[config.mk]
export PLATFORM = asap7
export DESIGN_NAME = adpll_tune_ctrl
export DESIGN_NICKNAME = d
export VERILOG_FILES = /design/src/rtl/adpll_tune_ctrl_pkg.sv /design/src/rtl/adpll_tune_ctrl_run_counter.sv /design/src/rtl/adpll_tune_ctrl.sv
export SDC_FILE = /design/constraint.sdc
export NUM_CORES = 1
export LEC_CHECK = 0
export BUFFER_PORTS_ARGS = -buffer_cell BUFx4_ASAP7_75t_R
export CORE_AREA = 1 1 9.5 10.5
export CORNER = TC
export DETAILED_ROUTE_END_ITERATION = 12
export DIE_AREA = 0 0 10.5 11.5
export PLACE_DENSITY_LB_ADDON = 0.3
export SLEW_MARGIN = 20
export SYNTH_ARGS = -nofsm -noshare
export SYNTH_HDL_FRONTEND = slang
export SYNTH_SLANG_ARGS = --single-unit
[constraint.sdc]
# times in ps, capacitances in fF
create_clock -name clk -period 560 [get_ports clk]
set_input_delay 28 -clock clk [delete_from_list [all_inputs] [get_ports clk]]
set_output_delay 28 -clock clk [all_outputs]
set_load 1 [all_outputs]
[src/rtl/adpll_tune_ctrl_pkg.sv]
// adpll_pkg: shared state encoding and control-word constants for the ADPLL tuning sequencer
package adpll_pkg;
    typedef enum logic [1:0] {
        ST_IDLE   = 2'd0,
        ST_COARSE = 2'd1,
        ST_FINE   = 2'd2,
        ST_LOCKED = 2'd3
    } state_t;
    localparam logic [4:0] CTRL_SAT   = 5'd31;
    localparam logic [4:0] THRESH_MIN = 5'd0;
    localparam logic [4:0] THRESH_MAX = 5'd31;
endpackage

[src/rtl/adpll_tune_ctrl_run_counter.sv]
// run_counter: saturating run counter; hit flags the increment that reaches the limit
module run_counter #(
    parameter int W = 8
) (
    input  logic         clk,
    input  logic         reset,
    input  logic         inc,
    input  logic         clr,
    input  logic [W-1:0] limit,
    output logic         hit
);
    logic [W-1:0] cnt;
    assign hit = inc && ({1'b0, cnt} + (W+1)'(1) >= {1'b0, limit});
    always_ff @(posedge clk or posedge reset)
        if (reset) cnt <= '0;
        else cnt <= clr ? '0 : (inc && cnt != '1) ? cnt + W'(1) : cnt;
endmodule

[src/rtl/adpll_tune_ctrl.sv]
// adpll_tune_ctrl: DCO lock-acquisition sequencer (coarse threshold search, fine gain, lock/unlock)
module adpll_tune_ctrl
    import adpll_pkg::*;
#(
    parameter int LOCK_CNT   = 16,
    parameter int UNLOCK_CNT = 4,
    parameter int SETTLE     = 8,
    parameter int CNT_W      = 8
) (
    input  logic       clk,
    input  logic       reset,
    input  logic       enable,
    input  logic       sample,
    input  logic       ctrl_sign,
    input  logic [4:0] ctrl,
    input  logic [4:0] lock_win,
    input  logic [4:0] kdco_coarse,
    input  logic [4:0] kdco_fine,
    input  logic [4:0] thresh_init,
    output logic [4:0] kdco,
    output logic [4:0] thresh_val,
    output logic       filt_clr,
    output logic       locked,
    output logic       tune_err,
    output logic [1:0] state
);
    state_t cur, nxt;
    logic [CNT_W-1:0] settle, settle_d;
    logic [4:0] thresh_d;
    logic smp, is_sat, is_in, is_out, go_idle;
    logic step_req, at_rail, step_ok;
    logic run_inc, run_clr, run_hit, unl_inc, unl_clr, unl_hit;
    logic filt_clr_d, tune_err_d;

    assign state    = cur;
    assign smp      = sample && enable;
    assign is_sat   = ctrl == CTRL_SAT;
    assign is_in    = !is_sat && ctrl <= lock_win;
    assign is_out   = !is_sat && !is_in;
    assign step_req = cur == ST_COARSE && smp && settle == '0 && is_sat;
    assign at_rail  = ctrl_sign ? thresh_val == THRESH_MAX : thresh_val == THRESH_MIN;
    assign step_ok  = step_req && !at_rail;
    // a sat sample breaks the coarse run whether or not the step could be taken
    assign run_inc  = smp && ((cur == ST_COARSE && settle == '0 && !is_sat) || (cur == ST_FINE && is_in));
    assign run_clr  = nxt != cur || step_req || (cur == ST_FINE && smp && is_out);
    assign unl_inc  = smp && cur == ST_LOCKED && is_out;
    assign unl_clr  = nxt != cur || (smp && is_in);

    run_counter #(.W(CNT_W)) u_run (
        .clk(clk), .reset(reset), .inc(run_inc), .clr(run_clr),
        .limit(CNT_W'(LOCK_CNT)), .hit(run_hit)
    );
    run_counter #(.W(CNT_W)) u_unlock (
        .clk(clk), .reset(reset), .inc(unl_inc), .clr(unl_clr),
        .limit(CNT_W'(UNLOCK_CNT)), .hit(unl_hit)
    );

    always_ff @(posedge clk or posedge reset)
        if (reset) cur <= ST_IDLE;
        else cur <= nxt;

    always_comb begin
        nxt = cur;
        if (!enable) nxt = ST_IDLE;
        else case (cur)
            ST_IDLE:   nxt = ST_COARSE;
            ST_COARSE: nxt = run_hit ? ST_FINE : ST_COARSE;
            ST_FINE:   nxt = (smp && is_sat) ? ST_COARSE : run_hit ? ST_LOCKED : ST_FINE;
            ST_LOCKED: nxt = (smp && is_sat) ? ST_COARSE : unl_hit ? ST_FINE : ST_LOCKED;
        endcase
    end

    always_comb begin
        go_idle    = !enable || cur == ST_IDLE;
        thresh_d   = go_idle ? thresh_init :
                     step_ok ? (ctrl_sign ? thresh_val + 5'd1 : thresh_val - 5'd1) : thresh_val;
        tune_err_d = !go_idle && (tune_err || (step_req && at_rail));
        // the integrator is cleared on every entry to or exit from COARSE and on each coarse step
        filt_clr_d = enable && (step_ok || (nxt != cur && (nxt == ST_COARSE || cur == ST_COARSE)));
        settle_d   = nxt != cur ? '0 :
                     step_ok ? CNT_W'(SETTLE) :
                     (cur == ST_COARSE && smp && settle != '0) ? settle - CNT_W'(1) : settle;
    end

    always_ff @(posedge clk or posedge reset)
        if (reset) begin
            kdco       <= '0;
            thresh_val <= '0;
            filt_clr   <= 1'b0;
            locked     <= 1'b0;
            tune_err   <= 1'b0;
            settle     <= '0;
        end else begin
            kdco       <= (nxt == ST_FINE || nxt == ST_LOCKED) ? kdco_fine : kdco_coarse;
            thresh_val <= thresh_d;
            filt_clr   <= filt_clr_d;
            locked     <= nxt == ST_LOCKED;
            tune_err   <= tune_err_d;
            settle     <= settle_d;
        end
endmodule

# [Yosys cells after proc, flatten, opt, wreduce, memory -nomap -nowiden]
# Cells that the tools add are included.
[word_totals] register_bits=39 in_bits=30 output_inout_bits=15 elab_cells=97
[op_classes] n_addsub=7 n_lt_le_gt_ge=3 eq_ne=11 mux=19 n_reduce_logical=48
[ops] cell="8-bit 2-to-1 mux" count=7
[ops] cell="1-bit logical AND" count=26
[ops] cell="5-bit 2-to-1 mux" count=4
[ops] cell="8-bit by 1-bit adder with 9-bit output, second input constant" count=2
[ops] cell="8-bit by 1-bit adder with 8-bit output, second input constant" count=2
[ops] cell="8-bit inequality test, second input constant" count=2
[ops] cell="5-bit equality test, second input constant" count=2
[ops] cell="9-bit by 3-bit >= comparator with 1-bit output, second input constant" count=1
[ops] cell="9-bit by 5-bit >= comparator with 1-bit output, second input constant" count=1
[ops] cell="1-bit logical OR" count=9
[ops] cell="2-bit equality test, second input constant" count=4
[ops] cell="8-bit zero test" count=1
[ops] cell="2-bit 2-to-1 mux" count=4
[ops] cell="2-bit case mux with 4 select lines" count=1
[ops] cell="8-bit nonzero test" count=1
[ops] cell="8-bit by 1-bit subtractor with 8-bit output, second input constant" count=1
[ops] cell="2-bit nonzero test" count=3
[ops] cell="5-bit by 1-bit adder with 5-bit output, second input constant" count=1
[ops] cell="5-bit less-or-equal comparator" count=1
[ops] cell="1-bit zero test" count=5
[ops] cell="5-bit zero test" count=1
[ops] cell="5-bit by 1-bit subtractor with 5-bit output, second input constant" count=1
[ops] cell="2-bit by 1-bit equality test with 1-bit output, second input constant" count=2
[ops] cell="1-bit 2-to-1 mux" count=3
[ops] cell="3 further kinds" count=3

# [Depth between registers and ports, before layout]
# Gate-level depths: netlist of run 1.
[logic_depth] ltp_word=16 ltp_mapped=9 mapped_depth_nobuf=7

# [Hierarchy]
# Synthesis of run 1 repeated with hierarchy kept, for this count alone.
[hier_totals] cells_unflattened=302 area_unflattened_um2=40.285
[modules_own_cells] mod="adpll_tune_ctrl" instances=1 cells_each=166 area_each_um2=21.593 seq_area_each_um2=8.719
[modules_own_cells] mod="run_counter" instances=2 cells_each=68 area_each_um2=9.346 seq_area_each_um2=3.033

# [Least setup slack after synthesis of run 1]
# Ideal clock, no wire load.
[synth_timing] kind="flip-flop to flip-flop" startpoint="reg settle[0]" endpoint="reg u_run.cnt[1]" setup_time_ps=8.5 arrival_ps=325.5 required_time_ps=551.5 slack_ps=226.0 stages_incl_launch_ff=8 n_path_buf=0 synth_period_minus_slack_ps=334.0 cell_sequence="DFFASRHQNx1 > AND5x2 > AND5x2 > AO31x2 > NAND2x2 > OA211x2 > AND4x2 > OA211x2"
[synth_via] elab_chain_len=14 elab_cells_between_ends=19 cone_classes="eq/ne: 1; mux: 6; reduce/logical: 12"
[synth_lines] element="start, declared" line="adpll_tune_ctrl.sv:28" source="logic [CNT_W-1:0] settle, settle_d;"
[synth_lines] element="start signal, assigned" line="adpll_tune_ctrl.sv:99" source="settle <= settle_d;"
[synth_lines] element="8-bit zero test *" line="adpll_tune_ctrl.sv:40, adpll_tune_ctrl.sv:44"
[synth_lines] element="1-bit logical AND (2 in a row)" line="adpll_tune_ctrl.sv:44" source="assign run_inc = smp && ((cur == ST_COARSE && settle == '0 && !is_sat) || (cur == ST_FINE && is_in));"
[synth_lines] element="1-bit logical OR" line="adpll_tune_ctrl.sv:44"
[synth_lines] element="1-bit logical AND" line="adpll_tune_ctrl.sv:44"
[synth_lines] element="1-bit logical AND" line="adpll_tune_ctrl_run_counter.sv:13" source="assign hit = inc && ({1'b0, cnt} + (W+1)'(1) >= {1'b0, limit});"
[synth_lines] element="1-bit 2-to-1 mux" line="adpll_tune_ctrl.sv:68" source="ST_FINE: nxt = (smp && is_sat) ? ST_COARSE : run_hit ? ST_LOCKED : ST_FINE;"
[synth_lines] element="2-bit 2-to-1 mux" line="adpll_tune_ctrl.sv:68"
[synth_lines] element="2-bit case mux with 4 select lines" line="adpll_tune_ctrl.sv:65" source="else case (cur)"
[synth_lines] element="2-bit 2-to-1 mux" line="adpll_tune_ctrl.sv:64" source="if (!enable) nxt = ST_IDLE;"
[synth_lines] element="2-bit inequality test" line="adpll_tune_ctrl.sv:45" source="assign run_clr = nxt != cur || step_req || (cur == ST_FINE && smp && is_out);"
[synth_lines] element="1-bit logical OR (2 in a row)" line="adpll_tune_ctrl.sv:45"
[synth_lines] element="8-bit 2-to-1 mux or 2-bit nonzero test (tied branches)"
[synth_lines] element="end signal, assigned" line="adpll_tune_ctrl_run_counter.sv:16" source="else cnt <= clr ? '0 : (inc && cnt != '1) ? cnt + W'(1) : cnt;"
[synth_lines] element="end, declared" line="adpll_tune_ctrl_run_counter.sv:12" source="logic [W-1:0] cnt;"
# Every way passes the cells marked *; elsewhere a longest branch is shown, timed or not.
# A chain may end at the register's enable or synchronous reset.

# [Worst setup path in the final report of run 1]
[layout_timing] startpoint="reg cur[0], in the netlist state[0]" endpoint="reg u_run.cnt[5]"
[layout_via] elab_chain_len=14 elab_cells_between_ends=31 cone_classes="eq/ne: 4; mux: 8; reduce/logical: 19"
[layout_lines] element="start, declared" line="adpll_tune_ctrl.sv:27" source="state_t cur, nxt;"
[layout_lines] element="start signal, assigned" line="adpll_tune_ctrl.sv:60" source="else cur <= nxt;"
[layout_lines] element="2-bit by 1-bit equality test with 1-bit output" line="adpll_tune_ctrl.sv:40, adpll_tune_ctrl.sv:44, adpll_tune_ctrl.sv:65"
[layout_lines] element="1-bit logical AND (2 in a row)" line="adpll_tune_ctrl.sv:44"
[layout_lines] element="1-bit logical OR" line="adpll_tune_ctrl.sv:44"
[layout_lines] element="1-bit logical AND" line="adpll_tune_ctrl.sv:44"
[layout_lines] element="1-bit logical AND" line="adpll_tune_ctrl_run_counter.sv:13"
[layout_lines] element="1-bit 2-to-1 mux" line="adpll_tune_ctrl.sv:68"
[layout_lines] element="2-bit 2-to-1 mux" line="adpll_tune_ctrl.sv:68"
[layout_lines] element="2-bit case mux with 4 select lines" line="adpll_tune_ctrl.sv:65"
[layout_lines] element="2-bit 2-to-1 mux" line="adpll_tune_ctrl.sv:64"
[layout_lines] element="2-bit inequality test" line="adpll_tune_ctrl.sv:45"
[layout_lines] element="1-bit logical OR (2 in a row)" line="adpll_tune_ctrl.sv:45"
[layout_lines] element="8-bit 2-to-1 mux or 2-bit nonzero test (tied branches)"
# Parallel ways exist; a longest one is shown, timed or not.

==> out/summary.txt, run 1 <==
=====================================================================================
Fraction of final layout cells sized beyond drive strength 1                   0.3686
IR Drop Worst-Case VDD                                                      0.9939 mV
Status                                                                   finished, final reports clean
Highest Clock Rate                                                          2.719 GHz
Final net count                                                                   401
Area fraction of the dominant cell type after synthesis                        0.3897
Routed length on M2                                                            262 um
Post-CTS resize count                                                               0
Synthesized area                                                            37.94 um2
Sinks on Clock Net                                                                 39
Crit path cell chain                                                     INVx3, AND5x2, AO31x2, NAND2x2, OA211x2, AND4x2, OA211x2
Clock-pin slew of the registers on the worst-case setup and hold paths          35 ps
Clock tree skew after final layout                                           6.231 ps
Number of vias after detailed routing                                            2770
Clock period minus worst slack                                               367.8 ps
Total Routing Usage GR                                                        0.07317
Depth of the CTS H-tree                                                             2
Total M3 wirelength after detailed routing                                     336 um
Worst-path maximum fanout                                                          10
Max cap viols                                                                       0
Post-CTS Setup Repair Bufs                                                          0
Wire length reported by the detailed router                                    690 um
Post-detail-place hpwl                                                       532.9 um
Setup repair after global routing missed its margin                                no
Post-route core utilization                                                    0.6071
Count of final setup violators                                                      0
Most frequently used cell type in the post-synthesis netlist                    INVx1
Most common library cells after synthesis                                INVx1, DFFASRHQNx1, AND3x1
CTS tree                                                                         done
Pin count of the biggest net entering global routing                               40
Place WS                                                                     198.4 ps
Number of synthesized register bits                                                39
Post-route ant nets                                                                 0
Number of warnings issued by yosys                                                  1
Net switching share of the total power                                         0.3261
Worst Setup Slack, final                                                     192.2 ps
Top cells by area in the synthesized netlist                             DFFASRHQNx1, AND3x1, INVx1, AND2x2, OA211x2
Number of global-route vias before repair                                        2592
Number of buffers created by CTS                                                    5
Cells after synthesis                                                             277
Mapped Avg Cell Area                                                       0.1370 um2
Boundary Pins                                                                      45
Total grt overflow                                                                  0
Synth area leader                                                         DFFASRHQNx1
Count of inserted antenna diode cells                                               0
Vertical die dimension                                                       11.50 um
Final Wtd Congestion                                                           0.5589
Classification of the worst setup path                                        reg2reg
Buffers and inverters on the worst path                                             1
First-pass DRT Iterations                                                           3
Cell count after placement                                                        423
Final sum of negative setup slack                                                0 ps
Actual transition at the worst max-transition pin                            124.2 ps
M4 wire length                                                                  67 um
Slew HR                                                                        0.6118
Type of element launching the critical path                                      flop
Worst reg2reg setup slack                                                      192 ps
Initial Util                                                                   0.4906
Clock tree root buffer cell                                                     BUFx2
Synth async-reset ratio                                                         1.000
Number of standard-cell rows in the floorplan                                      34
Pwr Density                                                               2916 mW/mm2
Most used cell, CP                                                            OA211x2
Share of power burned in registers                                              0.402
Leakage                                                                    0.03594 uW
Floorplan die area                                                          120.8 um2
Largest delay share family, worst path                                   compound AO/OA/AOI/OAI gates
Peak per-stage delay on the critical path                                       97 ps
Library cells used by synthesis                                                    39
Width of the die                                                             10.50 um
First-pass GRT wire length                                                    1165 um
Dominant register cell in the synthesized netlist                         DFFASRHQNx1
Combinational group share of total power                                        0.244
Number of DRC markers in iteration 0                                               64
Skew-Pair Late Insertion Delay                                                  53 ps
Cell-internal power                                                          92.23 uW
Core region area                                                            77.33 um2
Data arrival time of the critical path                                         415 ps
Number of hold-repair buffers added at the cts stage                                6
Data required time at the worst endpoint                                       607 ps
Avg WL per Cell                                                              1.579 um
Highest metal used                                                                 M5
Number of buffers on the longest clock path                                         2
Post-synthesis to final-layout area growth                                     23.75%
Remaining design rule violation count                                               0
Switching power total                                                        44.65 uW
# port buffers                                                                     44
Final worst path period share                                                  0.6568
Class of the worst hold path                                                   in2reg
Slowest library cell on the worst path                                    DFFASRHQNx1
Final hold vios                                                                     0
Clk network pwr share                                                           0.354
Sequential share of the synthesized area                                       0.3897
Number of non-filler instances in the completed layout                            437
Setup crit end kind                                                              flop
Vias per inst                                                                   6.339
Number of pins exceeding their max-slew limit in the final report                   0
=====================================================================================
-- power groups by stage --
| stage | combinational, uW | clock (uW) | sequential [uW] |
|---|---|---|---|
| 6_report | 33.4 | 48.4 | 55.1 |
| 5_1_grt | 35.3 | 51.4 | 55.2 |
| 3_3_place_gp | 32.4 | 0 | 56.9 |
| 2_1_floorplan | 22.0 | 0 | 56.3 |
| 3_5_place_dp | 32.6 | 0 | 57.0 |
| 4_1_cts | 33.4 | 49.4 | 55.1 |
-- cells in the final DEF (no fill, tap or decap), types with 2 or more instances in the layout --
master       instances
XOR2x2               3
AND3x1              24
OR4x1                2
AND4x2               3
INVx1               42
OAI21x1             10
TIEHIx1             39
BUFx4               44
OR3x1               10
OAI22x1              2
FAx1                 2
AO21x1              18
AND2x2              19
OA211x2             14
NOR2x1              11
AO31x2               2
NAND3x1              3
AO22x1               3
NAND2x1             10
OA31x2               2
OA21x2              16
AND5x2               2
AND4x1               9
OR2x2                4
DFFASRHQNx1         39
AOI21x1              4
BUFx2               12
XNOR2x2              7
-- layer usage --
layer | up-vias | track usage
M7 | - | 0
M6 | 0 | 0
M5 | 0 | 0.02456
M4 | 25 | 0.02711
M3 | 133 | 0.1396
M2 | 1512 | 0.1693
M1 | 1100 | -
-- worst reg2reg max path, stage delays in order, from the launching register on --
cell         delay (ps)
DFFASRHQNx1          97
INVx3                34
AND5x2               49
AO31x2               42
NAND2x2              27
OA211x2              45
AND4x2               28
OA211x2              41
-- cell type report --
class,instances,area [um2]
clock buffers,7,0.7436
fillers,415,30.38
inverters,44,1.968
multi-input cells,188,20.67
flip-flops and latches,39,14.78
well taps,68,1.983
tie cells,39,1.706
repair buffers,52,5.088
-- final timing paths --
path / start / endpoint / depth (start not counted)
worst max-delay path: state[0]$_DFF_PP0_ / u_run.cnt[5]$_DFFE_PP0P_ / 7
worst min-delay path: kdco_fine[2] / kdco[2]$_DFF_PP0_ / 3
max in group asynchronous: reset / u_run.cnt[7]$_DFFE_PP0P_ / 3
worst min register to register: tune_err$_DFF_PP0_ / tune_err$_DFF_PP0_ / 2
worst max register to register: state[0]$_DFF_PP0_ / u_run.cnt[5]$_DFFE_PP0P_ / 7
min in group asynchronous: reset / thresh_val[0]$_DFFE_PP0P_ / 3
-- flip-flops by register name (all words and copies together) (netlist names) --
name	count
settle	8
u_run.cnt	8
u_unlock.cnt	8
kdco	5
thresh_val	5
state	2
filt_clr	1
locked	1
tune_err	1
-- kinds of logic after synthesis --
family                     count (synthesis)  share of synthesized area
buffers and inverters                     49                    0.06418
adders and majority gates                  2                    0.01076
and+or+nand+nor                          101                     0.2610
DFF                                       39                     0.3897
other                                      1                   0.001153
xor gates and xnor gates                  10                    0.04228
AOI/OAI and AO/OA                         75                     0.2310
-- per-stage QoR --
step | power, uW | cell area (um2) | hold WS [ps]
2_1_floorplan | 78.39 | 39.60 | 35.90
3_3_place_gp | 89.29 | 45.69 | 60.57
3_5_place_dp | 89.53 | 45.69 | 60.50
4_1_cts | 137.9 | 46.87 | 0.8800
5_1_grt | 142.0 | 46.95 | 4.279
6_report | 136.9 | 46.95 | 8.783
No activity file was read; power rests on OpenSTA's default activity.
==> run 2: changes to the inputs <==
--- a/config.mk
+++ b/config.mk
@@ -5,11 +5,12 @@
 export SDC_FILE = /design/constraint.sdc
 export NUM_CORES = 1
 export LEC_CHECK = 0
+export ABC_AREA = 1
 export BUFFER_PORTS_ARGS = -buffer_cell BUFx4_ASAP7_75t_R
-export CORE_AREA = 1 1 9.5 10.5
+export CORE_AREA = 1 1 9.7 10.8
 export CORNER = TC
 export DETAILED_ROUTE_END_ITERATION = 12
-export DIE_AREA = 0 0 10.5 11.5
+export DIE_AREA = 0 0 10.7 11.8
 export PLACE_DENSITY_LB_ADDON = 0.3
 export SLEW_MARGIN = 20
 export SYNTH_ARGS = -nofsm -noshare
==> constraint.sdc (replaced) <==
# times in ps, capacitances in fF
create_clock -name clk -period 300 [get_ports clk]
set_input_delay 15 -clock clk [delete_from_list [all_inputs] [get_ports clk]]
set_output_delay 15 -clock clk [all_outputs]
set_load 1 [all_outputs]
==> run 2 against run 1 <==
The flow now finishes with violations (setup timing). Worst setup slack worse by 240 ps. Clock power up 82%. Synthesized cell count up 3.6%. Register-to-register slack lost 240 ps. Die area up 4.6%. Clock skew grew 0.30 ps. Global-route usage grew 0.46 points. Cell count increased by 21%. Largest cell class unchanged. Largest power group is now combinational cells. Highest routed layer unchanged.
==> out/summary.txt, run 2 <==
=====================================================================================
Combinational group share of total power                                        0.470   was 0.244
Crit path cell chain                                                     NAND2x1, NOR2x1, NAND3x2, NOR2x2, INVx2, AOI21x1, NAND2x2, AOI21x1, OAI21x1, NOR2x2, OR3x1, BUFx6f, NOR3x2   was INVx3, AND5x2, AO31x2, NAND2x2, OA211x2, AND4x2, OA211x2
Number of DRC markers in iteration 0                                               60   was 64
Setup crit end kind                                                              flop   unchanged
Clk network pwr share                                                           0.223   was 0.354
First-pass DRT Iterations                                                           3   unchanged
Type of element launching the critical path                                      flop   unchanged
Sinks on Clock Net                                                                 39   unchanged
Synthesized area                                                            40.43 um2   was 37.94 um2
Clock period minus worst slack                                               345.0 ps   was 367.8 ps
Post-synthesis to final-layout area growth                                     39.16%   was 23.75%
Class of the worst hold path                                                   in2reg   unchanged
M4 wire length                                                                  61 um   was 67 um
Routed length on M2                                                            256 um   was 262 um
Total grt overflow                                                                  0   unchanged
Setup repair after global routing missed its margin                               yes   was no
Width of the die                                                             10.70 um   was 10.50 um
Number of pins exceeding their max-slew limit in the final report                   0   unchanged
Clock tree skew after final layout                                           6.531 ps   was 6.231 ps
Highest metal used                                                                 M5   unchanged
Data arrival time of the critical path                                         382 ps   was 415 ps
Number of warnings issued by yosys                                                  1   unchanged
Place WS                                                                    -37.80 ps   was 198.4 ps
Clock-pin slew of the registers on the worst-case setup and hold paths          41 ps   was 35 ps
Peak per-stage delay on the critical path                                       70 ps   was 97 ps
First-pass GRT wire length                                                    1284 um   was 1165 um
Library cells used by synthesis                                                    36   was 39
Share of power burned in registers                                              0.307   was 0.402
Wire length reported by the detailed router                                    723 um   was 690 um
Violations in the final reports                                          setup timing
IR Drop Worst-Case VDD                                                       2.374 mV   was 0.9939 mV
Net switching share of the total power                                         0.3936   was 0.3261
Switching power total                                                        155.9 uW   was 44.65 uW
Max cap viols                                                                       0   unchanged
Synth area leader                                                         DFFASRHQNx1   unchanged
Mapped Avg Cell Area                                                       0.1409 um2   was 0.1370 um2
Post-detail-place hpwl                                                       565.4 um   was 532.9 um
Classification of the worst setup path                                        reg2reg   unchanged
Depth of the CTS H-tree                                                             2   unchanged
Post-route ant nets                                                                 0   unchanged
Number of non-filler instances in the completed layout                            527   was 437
Cell-internal power                                                          240.0 uW   was 92.23 uW
Worst-path maximum fanout                                                           8   was 10
Buffers and inverters on the worst path                                             2   was 1
Cells after synthesis                                                             287   was 277
Post-route standard cell area excluding fillers                             56.26 um2   was 46.95 um2
Sequential share of the synthesized area                                       0.3657   was 0.3897
Top cells by area in the synthesized netlist                             DFFASRHQNx1, NOR3x2, NOR2x1, INVx1, AO21x1   was DFFASRHQNx1, AND3x1, INVx1, AND2x2, OA211x2
Most common cell after layout, fill and taps aside                              BUFx3   was BUFx4
Most common library cells after synthesis                                INVx1, DFFASRHQNx1, NOR2x1   was INVx1, DFFASRHQNx1, AND3x1
Count of inserted antenna diode cells                                               0   unchanged
Most frequently used cell type in the post-synthesis netlist                    INVx1   unchanged
Synth async-reset ratio                                                         1.000   unchanged
Number of global-route vias before repair                                        2935   was 2592
Pin count of the biggest net entering global routing                               40   unchanged
Fraction of final layout cells sized beyond drive strength 1                   0.4747   was 0.3686
Most frequent cells in the layout                                        BUFx3, INVx1, BUFx4   was BUFx4, INVx1, DFFASRHQNx1, TIEHIx1, AND3x1
Avg WL per Cell                                                              1.372 um   was 1.579 um
Highest Clock Rate                                                          2.898 GHz   was 2.719 GHz
Number of synthesized register bits                                                39   unchanged
Final worst path period share                                                   1.150   was 0.6568
# port buffers                                                                     44   unchanged
Boundary Pins                                                                      45   unchanged
Number of standard-cell rows in the floorplan                                      36   was 34
Status                                                                   finished, violations left   was finished, final reports clean
Slew HR                                                                        0.6310   was 0.6118
Final hold vios                                                                     0   unchanged
Initial Util                                                                   0.4814   was 0.4906
Actual transition at the worst max-transition pin                            118.1 ps   was 124.2 ps
Clock tree root buffer cell                                                     BUFx2   unchanged
Slowest library cell on the worst path                                    DFFASRHQNx1   unchanged
Largest registers                                                        settle (8), u_run.cnt (8), u_unlock.cnt (8)   unchanged
Core region area                                                            83.98 um2   was 77.33 um2
Number of buffers created by CTS                                                    5   unchanged
Area fraction of the dominant cell type after synthesis                        0.3657   was 0.3897
Worst Setup Slack, final                                                    -45.04 ps   was 192.2 ps
Cell count after placement                                                        493   was 423
Final net count                                                                   486   was 401
Floorplan die area                                                          126.3 um2   was 120.8 um2
Vias per inst                                                                   5.465   was 6.339
Final sum of negative setup slack                                           -945.2 ps   was 0 ps
Final Wtd Congestion                                                           0.5315   was 0.5589
Dominant register cell in the synthesized netlist                         DFFASRHQNx1   unchanged
Vertical die dimension                                                       11.80 um   was 11.50 um
Largest delay share family, worst path                                   simple AND/OR/NAND/NOR gates   was compound AO/OA/AOI/OAI gates
Placed Instance Area                                                        53.11 um2   was 45.69 um2
Number of buffers on the longest clock path                                         2   unchanged
Count of fill cells added during filler insertion                                 423   was 415
Pwr Density                                                               7037 mW/mm2   was 2916 mW/mm2
Number of vias after detailed routing                                            2880   was 2770
Total M3 wirelength after detailed routing                                     384 um   was 336 um
Remaining design rule violation count                                               0   unchanged
Data required time at the worst endpoint                                       337 ps   was 607 ps
Total Routing Usage GR                                                        0.07776   was 0.07317
Count of final setup violators                                                     25   was 0
Skew-Pair Late Insertion Delay                                                  56 ps   was 53 ps
CTS tree                                                                         done   unchanged
Leakage                                                                    0.04564 uW   was 0.03594 uW
=====================================================================================
==> run 2: cell count changes in the layout (fill, tap and decap cells not counted), moves of 10 or more <==
cell / before / now
BUFx3: 1 / 64
AND3x1: 24 / 5
NOR2x1: 11 / 29
OA211x2: 14 / 1
BUFx2: 12 / 24
NOR3x2: 0 / 12
NOR2x2: 0 / 10
==> run 2: cell type report <==
| class | count | area, um2 | share of cell area |
|---|---|---|---|
| Tie cell | 39 | 1.706 | 0.03032 |
| Multi-Input combinational cell | 184 | 22.31 | 0.3965 |
| Sequential cell | 39 | 14.78 | 0.2628 |
| Clock buffer | 6 | 0.5686 | 0.01011 |
| Tap cell | 72 | 2.100 | 0.03732 |
| Inverter | 54 | 2.566 | 0.04561 |
| Timing Repair Buffer | 131 | 12.06 | 0.2143 |
| Clock inverter | 2 | 0.1750 | 0.003110 |
==> run 2: worst register-to-register path: stages, from the launching register on <==
cell	delay, ps
DFFASRHQNx1	70
NAND2x1	21
NOR2x1	21
NAND3x2	23
NOR2x2	16
INVx2	9
AOI21x1	16
NAND2x2	18
AOI21x1	13
OAI21x1	21
NOR2x2	18
OR3x1	34
BUFx6f	29
NOR3x2	20
==> run 2: kinds of logic after synthesis <==
group / count (synthesis) / synth area share
flops: 39 / 0.3657
fa+ha+maj: 2 / 0.01010
buf+inv: 63 / 0.08799
simple gates: 115 / 0.3451
compound gates: 56 / 0.1464
xor+xnor: 11 / 0.04364
other cells: 1 / 0.001082
==> run 2: power groups by stage <==
stage                     Clock [uW]  Sequential, uW  Combinational (uW)
after floorplan                    0             128                 125
after global placement             0             125                 173
after detailed placement           0             126                 174
after CTS                       90.0             122                 184
after global routing            95.6             122                 196
final                           88.3             122                 186
==> run 2: path summary, 6_finish.rpt <==
kind                                        startpoint                          end  slack [ps]  cells after the start
min in group asynchronous                        reset     u_run.cnt[2]$_DFFE_PP0P_          16                      4
min                                     kdco_coarse[0]            kdco[0]$_DFF_PP0_          12                      4
max reg2reg                      settle[2]$_DFFE_PP0P_  u_unlock.cnt[2]$_DFFE_PP0P_         -45                     13
min reg2reg                u_unlock.cnt[2]$_DFFE_PP0P_  u_unlock.cnt[2]$_DFFE_PP0P_          69                      2
max                              settle[2]$_DFFE_PP0P_  u_unlock.cnt[2]$_DFFE_PP0P_         -45                     13
max in group asynchronous                        reset        settle[0]$_DFFE_PP0P_         246                      4
==> run 2: what timing repair did <==
item,4_1_cts,5_1_grt
pin swaps,4,11
endpoints found under the setup margin,30,36
endpoints found under the hold margin,8,8
hold buffers,18,1
setup buffers,6,1
resized for setup,3,4
==> run 2: per-stage QoR <==
step | util | total power [uW] | hold WS, ps
finish | 0.6700 | 395.9 | 12.44
global route | 0.6700 | 413.5 | 8.038
CTS | 0.6663 | 395.7 | 0.3691
detailed placement | 0.6325 | 300.1 | 47.58
global placement | 0.6325 | 298.4 | 47.38
floorplan | - | 253.5 | 22.44
==> run 2: routing by layer <==
layer  vias to the layer above  global-route usage
M1                        1183                   -
M2                        1564              0.1666
M3                         116              0.1655
M4                          17             0.02084
M5                           0             0.02552
M6                           0                   0
M7                           -                   0
==> run 3: changes to the inputs <==
--- a/config.mk
+++ b/config.mk
@@ -7,12 +7,12 @@
 export LEC_CHECK = 0
 export ABC_AREA = 1
 export BUFFER_PORTS_ARGS = -buffer_cell BUFx4_ASAP7_75t_R
-export CORE_AREA = 1 1 9.7 10.8
+export CORE_AREA = 1 1 9.5 10.5
 export CORNER = TC
 export DETAILED_ROUTE_END_ITERATION = 12
-export DIE_AREA = 0 0 10.7 11.8
+export DIE_AREA = 0 0 10.5 11.5
 export PLACE_DENSITY_LB_ADDON = 0.3
-export SLEW_MARGIN = 20
+export SLEW_MARGIN = 40
 export SYNTH_ARGS = -nofsm -noshare
 export SYNTH_HDL_FRONTEND = slang
 export SYNTH_SLANG_ARGS = --single-unit
==> run 3 against run 2 <==
Largest cell class unchanged. The run still ends with setup timing unresolved. Clock skew increased by 0.64 ps. Cell count fell by 1.9%. Critical endpoint is now u_unlock.cnt[7]$_DFFE_PP0P_. Routed wire length decreased by 3.7%. Utilization is 4.7 points higher.
==> out/summary.txt, run 3 (synthesis gave the netlist of run 2 again) <==
=====================================================================================
Remaining design rule violation count                                               0   unchanged
Post-detail-place hpwl                                                         568 um   was 565.4 um
Boundary Pins                                                                      45   unchanged
Place WS                                                                    -38.29 ps   was -37.80 ps
Number of buffers created by CTS                                                    5   unchanged
Net switching share of the total power                                         0.3791   was 0.3936
Total M3 wirelength after detailed routing                                     369 um   was 384 um
Setup crit end kind                                                              flop   unchanged
Core region area                                                            77.33 um2   was 83.98 um2
Wire length reported by the detailed router                                    696 um   was 723 um
Peak per-stage delay on the critical path                                       73 ps   was 70 ps
Final net count                                                                   480   was 486
Number of standard-cell rows in the floorplan                                      34   was 36
Initial Util                                                                   0.5228   was 0.4814
Cell count after placement                                                        486   was 493
IR Drop Worst-Case VDD                                                       2.204 mV   was 2.374 mV
Combinational group share of total power                                        0.452   was 0.470
Count of inserted antenna diode cells                                               0   unchanged
M4 wire length                                                                  54 um   was 61 um
# port buffers                                                                     44   unchanged
Clock period minus worst slack                                               348.4 ps   was 345.0 ps
Sinks on Clock Net                                                                 39   unchanged
Pin count of the biggest net entering global routing                               40   unchanged
Max cap viols                                                                       0   unchanged
Data arrival time of the critical path                                         384 ps   was 382 ps
Class of the worst hold path                                                   in2reg   unchanged
Violations in the final reports                                          setup timing   unchanged
Setup repair after global routing missed its margin                               yes   unchanged
Final Wtd Congestion                                                           0.5683   was 0.5315
Status                                                                   finished, violations left   unchanged
Pwr Density                                                               7126 mW/mm2   was 7037 mW/mm2
Clock tree skew after final layout                                           7.167 ps   was 6.531 ps
Skew-Pair Late Insertion Delay                                                  55 ps   was 56 ps
Cell-internal power                                                          245.2 uW   was 240.0 uW
Type of element launching the critical path                                      flop   unchanged
Actual transition at the worst max-transition pin                            116.5 ps   was 118.1 ps
Slowest library cell on the worst path                                    DFFASRHQNx1   unchanged
Crit path cell chain                                                     NAND2x1, NOR2x1, NAND3x2, NOR2x2, INVx2, AOI21x1, NAND2x2, AOI21x1, OAI21x1, NOR2x2, OR3x1, BUFx6f, NOR3x2   unchanged
Avg WL per Cell                                                              1.346 um   was 1.372 um
Number of global-route vias before repair                                        2839   was 2935
Largest registers                                                        settle (8), u_run.cnt (8), u_unlock.cnt (8)   unchanged
Number of DRC markers in iteration 0                                               34   was 60
Most frequent cells in the layout                                        BUFx3, INVx1, BUFx4   unchanged
Post-route ant nets                                                                 0   unchanged
Final hold vios                                                                     0   unchanged
Number of pins exceeding their max-slew limit in the final report                   0   unchanged
Share of power burned in registers                                              0.310   was 0.307
Worst Setup Slack, final                                                    -48.39 ps   was -45.04 ps
Classification of the worst setup path                                        reg2reg   unchanged
Vias per inst                                                                   5.495   was 5.465
Highest Clock Rate                                                          2.870 GHz   was 2.898 GHz
Post-synthesis to final-layout area growth                                     37.11%   was 39.16%
First-pass DRT Iterations                                                           2   was 3
Most common cell after layout, fill and taps aside                              BUFx3   unchanged
Switching power total                                                        149.7 uW   was 155.9 uW
Final sum of negative setup slack                                           -952.7 ps   was -945.2 ps
Final worst path period share                                                   1.161   was 1.150
Clock tree root buffer cell                                                     BUFx2   unchanged
Number of buffers on the longest clock path                                         2   unchanged
Number of non-filler instances in the completed layout                            517   was 527
Floorplan die area                                                          120.8 um2   was 126.3 um2
Count of final setup violators                                                     27   was 25
Slew HR                                                                        0.6359   was 0.6310
Depth of the CTS H-tree                                                             2   unchanged
Clk network pwr share                                                           0.238   was 0.223
Clock-pin slew of the registers on the worst-case setup and hold paths          39 ps   was 41 ps
First-pass GRT wire length                                                    1231 um   was 1284 um
Count of fill cells added during filler insertion                                 402   was 423
Data required time at the worst endpoint                                       335 ps   was 337 ps
CTS tree                                                                         done   unchanged
Total Routing Usage GR                                                        0.07691   was 0.07776
Width of the die                                                             10.50 um   was 10.70 um
Vertical die dimension                                                       11.50 um   was 11.80 um
Total grt overflow                                                                  0   unchanged
Fraction of final layout cells sized beyond drive strength 1                   0.4588   was 0.4747
Worst-path maximum fanout                                                           8   unchanged
Number of vias after detailed routing                                            2841   was 2880
Routed length on M2                                                            251 um   was 256 um
Leakage                                                                    0.04444 uW   was 0.04564 uW
=====================================================================================
run 3: cell types whose count changed in the layout (fill, tap and decap cells not counted):
cell / before / now
INVx2: 8 / 7
NOR2x1: 29 / 30
BUFx8: 0 / 1
NOR2x2: 10 / 9
BUFx3: 64 / 60
INVx5: 1 / 0
AO21x1: 21 / 22
BUFx6f: 4 / 2
AO21x2: 1 / 0
NAND2x2: 2 / 1
INVx1: 44 / 45
NAND2x1: 18 / 19
run 3: final cells by class:
class | instances | area (um2) | share of cell area
Clock buffer | 7 | 0.7436 | 0.01341
Clock inverter | 1 | 0.07290 | 0.001315
Inverter | 54 | 2.552 | 0.04603
Multi-Input combinational cell | 184 | 22.18 | 0.4001
Sequential cell | 39 | 14.78 | 0.2667
Tap cell | 68 | 1.983 | 0.03577
Tie cell | 39 | 1.706 | 0.03077
Timing Repair Buffer | 125 | 11.42 | 0.2059
run 3: path summary, 6_finish.rpt:
check	depth (start not counted)	endpoint	slack, ps	startpoint
min reg2reg	2	settle[7]$_DFFE_PP0P_	66	settle[7]$_DFFE_PP0P_
max	13	u_unlock.cnt[7]$_DFFE_PP0P_	-48	settle[5]$_DFFE_PP0P_
min	4	kdco[2]$_DFF_PP0_	14	kdco_coarse[2]
max in group asynchronous	4	settle[4]$_DFFE_PP0P_	247	reset
max reg2reg	13	u_unlock.cnt[7]$_DFFE_PP0P_	-48	settle[5]$_DFFE_PP0P_
min in group asynchronous	4	kdco[4]$_DFF_PP0_	18	reset
run 3: worst max-delay path: cells and delay by family (launching register included):
family                 cells  cell delay, ps
AO/OA/AOI/OAI              3              50
flip-flops                 1              73
AND/OR/NAND/NOR            8             162
buffers and inverters      2              38
run 3: stage by stage:
| stage | hold WS (ps) | total power [uW] | area [um2] | utilization |
|---|---|---|---|---|
| after floorplan | 22.44 | 253.5 | 42.09 | - |
| after global placement | 47.38 | 296.5 | 52.74 | 0.6819 |
| after detailed placement | 47.49 | 298.1 | 52.74 | 0.6819 |
| after CTS | 0.3118 | 396.1 | 55.13 | 0.7129 |
| after global routing | 9.750 | 411.5 | 55.43 | 0.7168 |
| final | 13.78 | 395.0 | 55.43 | 0.7168 |
run 3: timing repair:
action	CTS	global route
setup endpoints to repair	30	31
hold buffers	16	3
gates resized for setup	2	0
setup buffers	3	1
hold endpoints to repair	6	5
pin swaps	4	3
run 3: power groups by stage:
| stage | Sequential [uW] | Clock [uW] | Combinational, uW |
|---|---|---|---|
| floorplan | 128 | 0 | 125 |
| global placement | 126 | 0 | 170 |
| detailed placement | 126 | 0 | 172 |
| CTS | 123 | 95.6 | 178 |
| global route | 123 | 99.9 | 188 |
| finish | 123 | 93.9 | 179 |
run 3: routing by layer:
layer  global-route usage  part of all wire
M4                0.01908             0.078
M6                      0                 0
M5                0.02627             0.027
M2                 0.1684              0.36
M3                 0.1612              0.53
M7                      0                 0
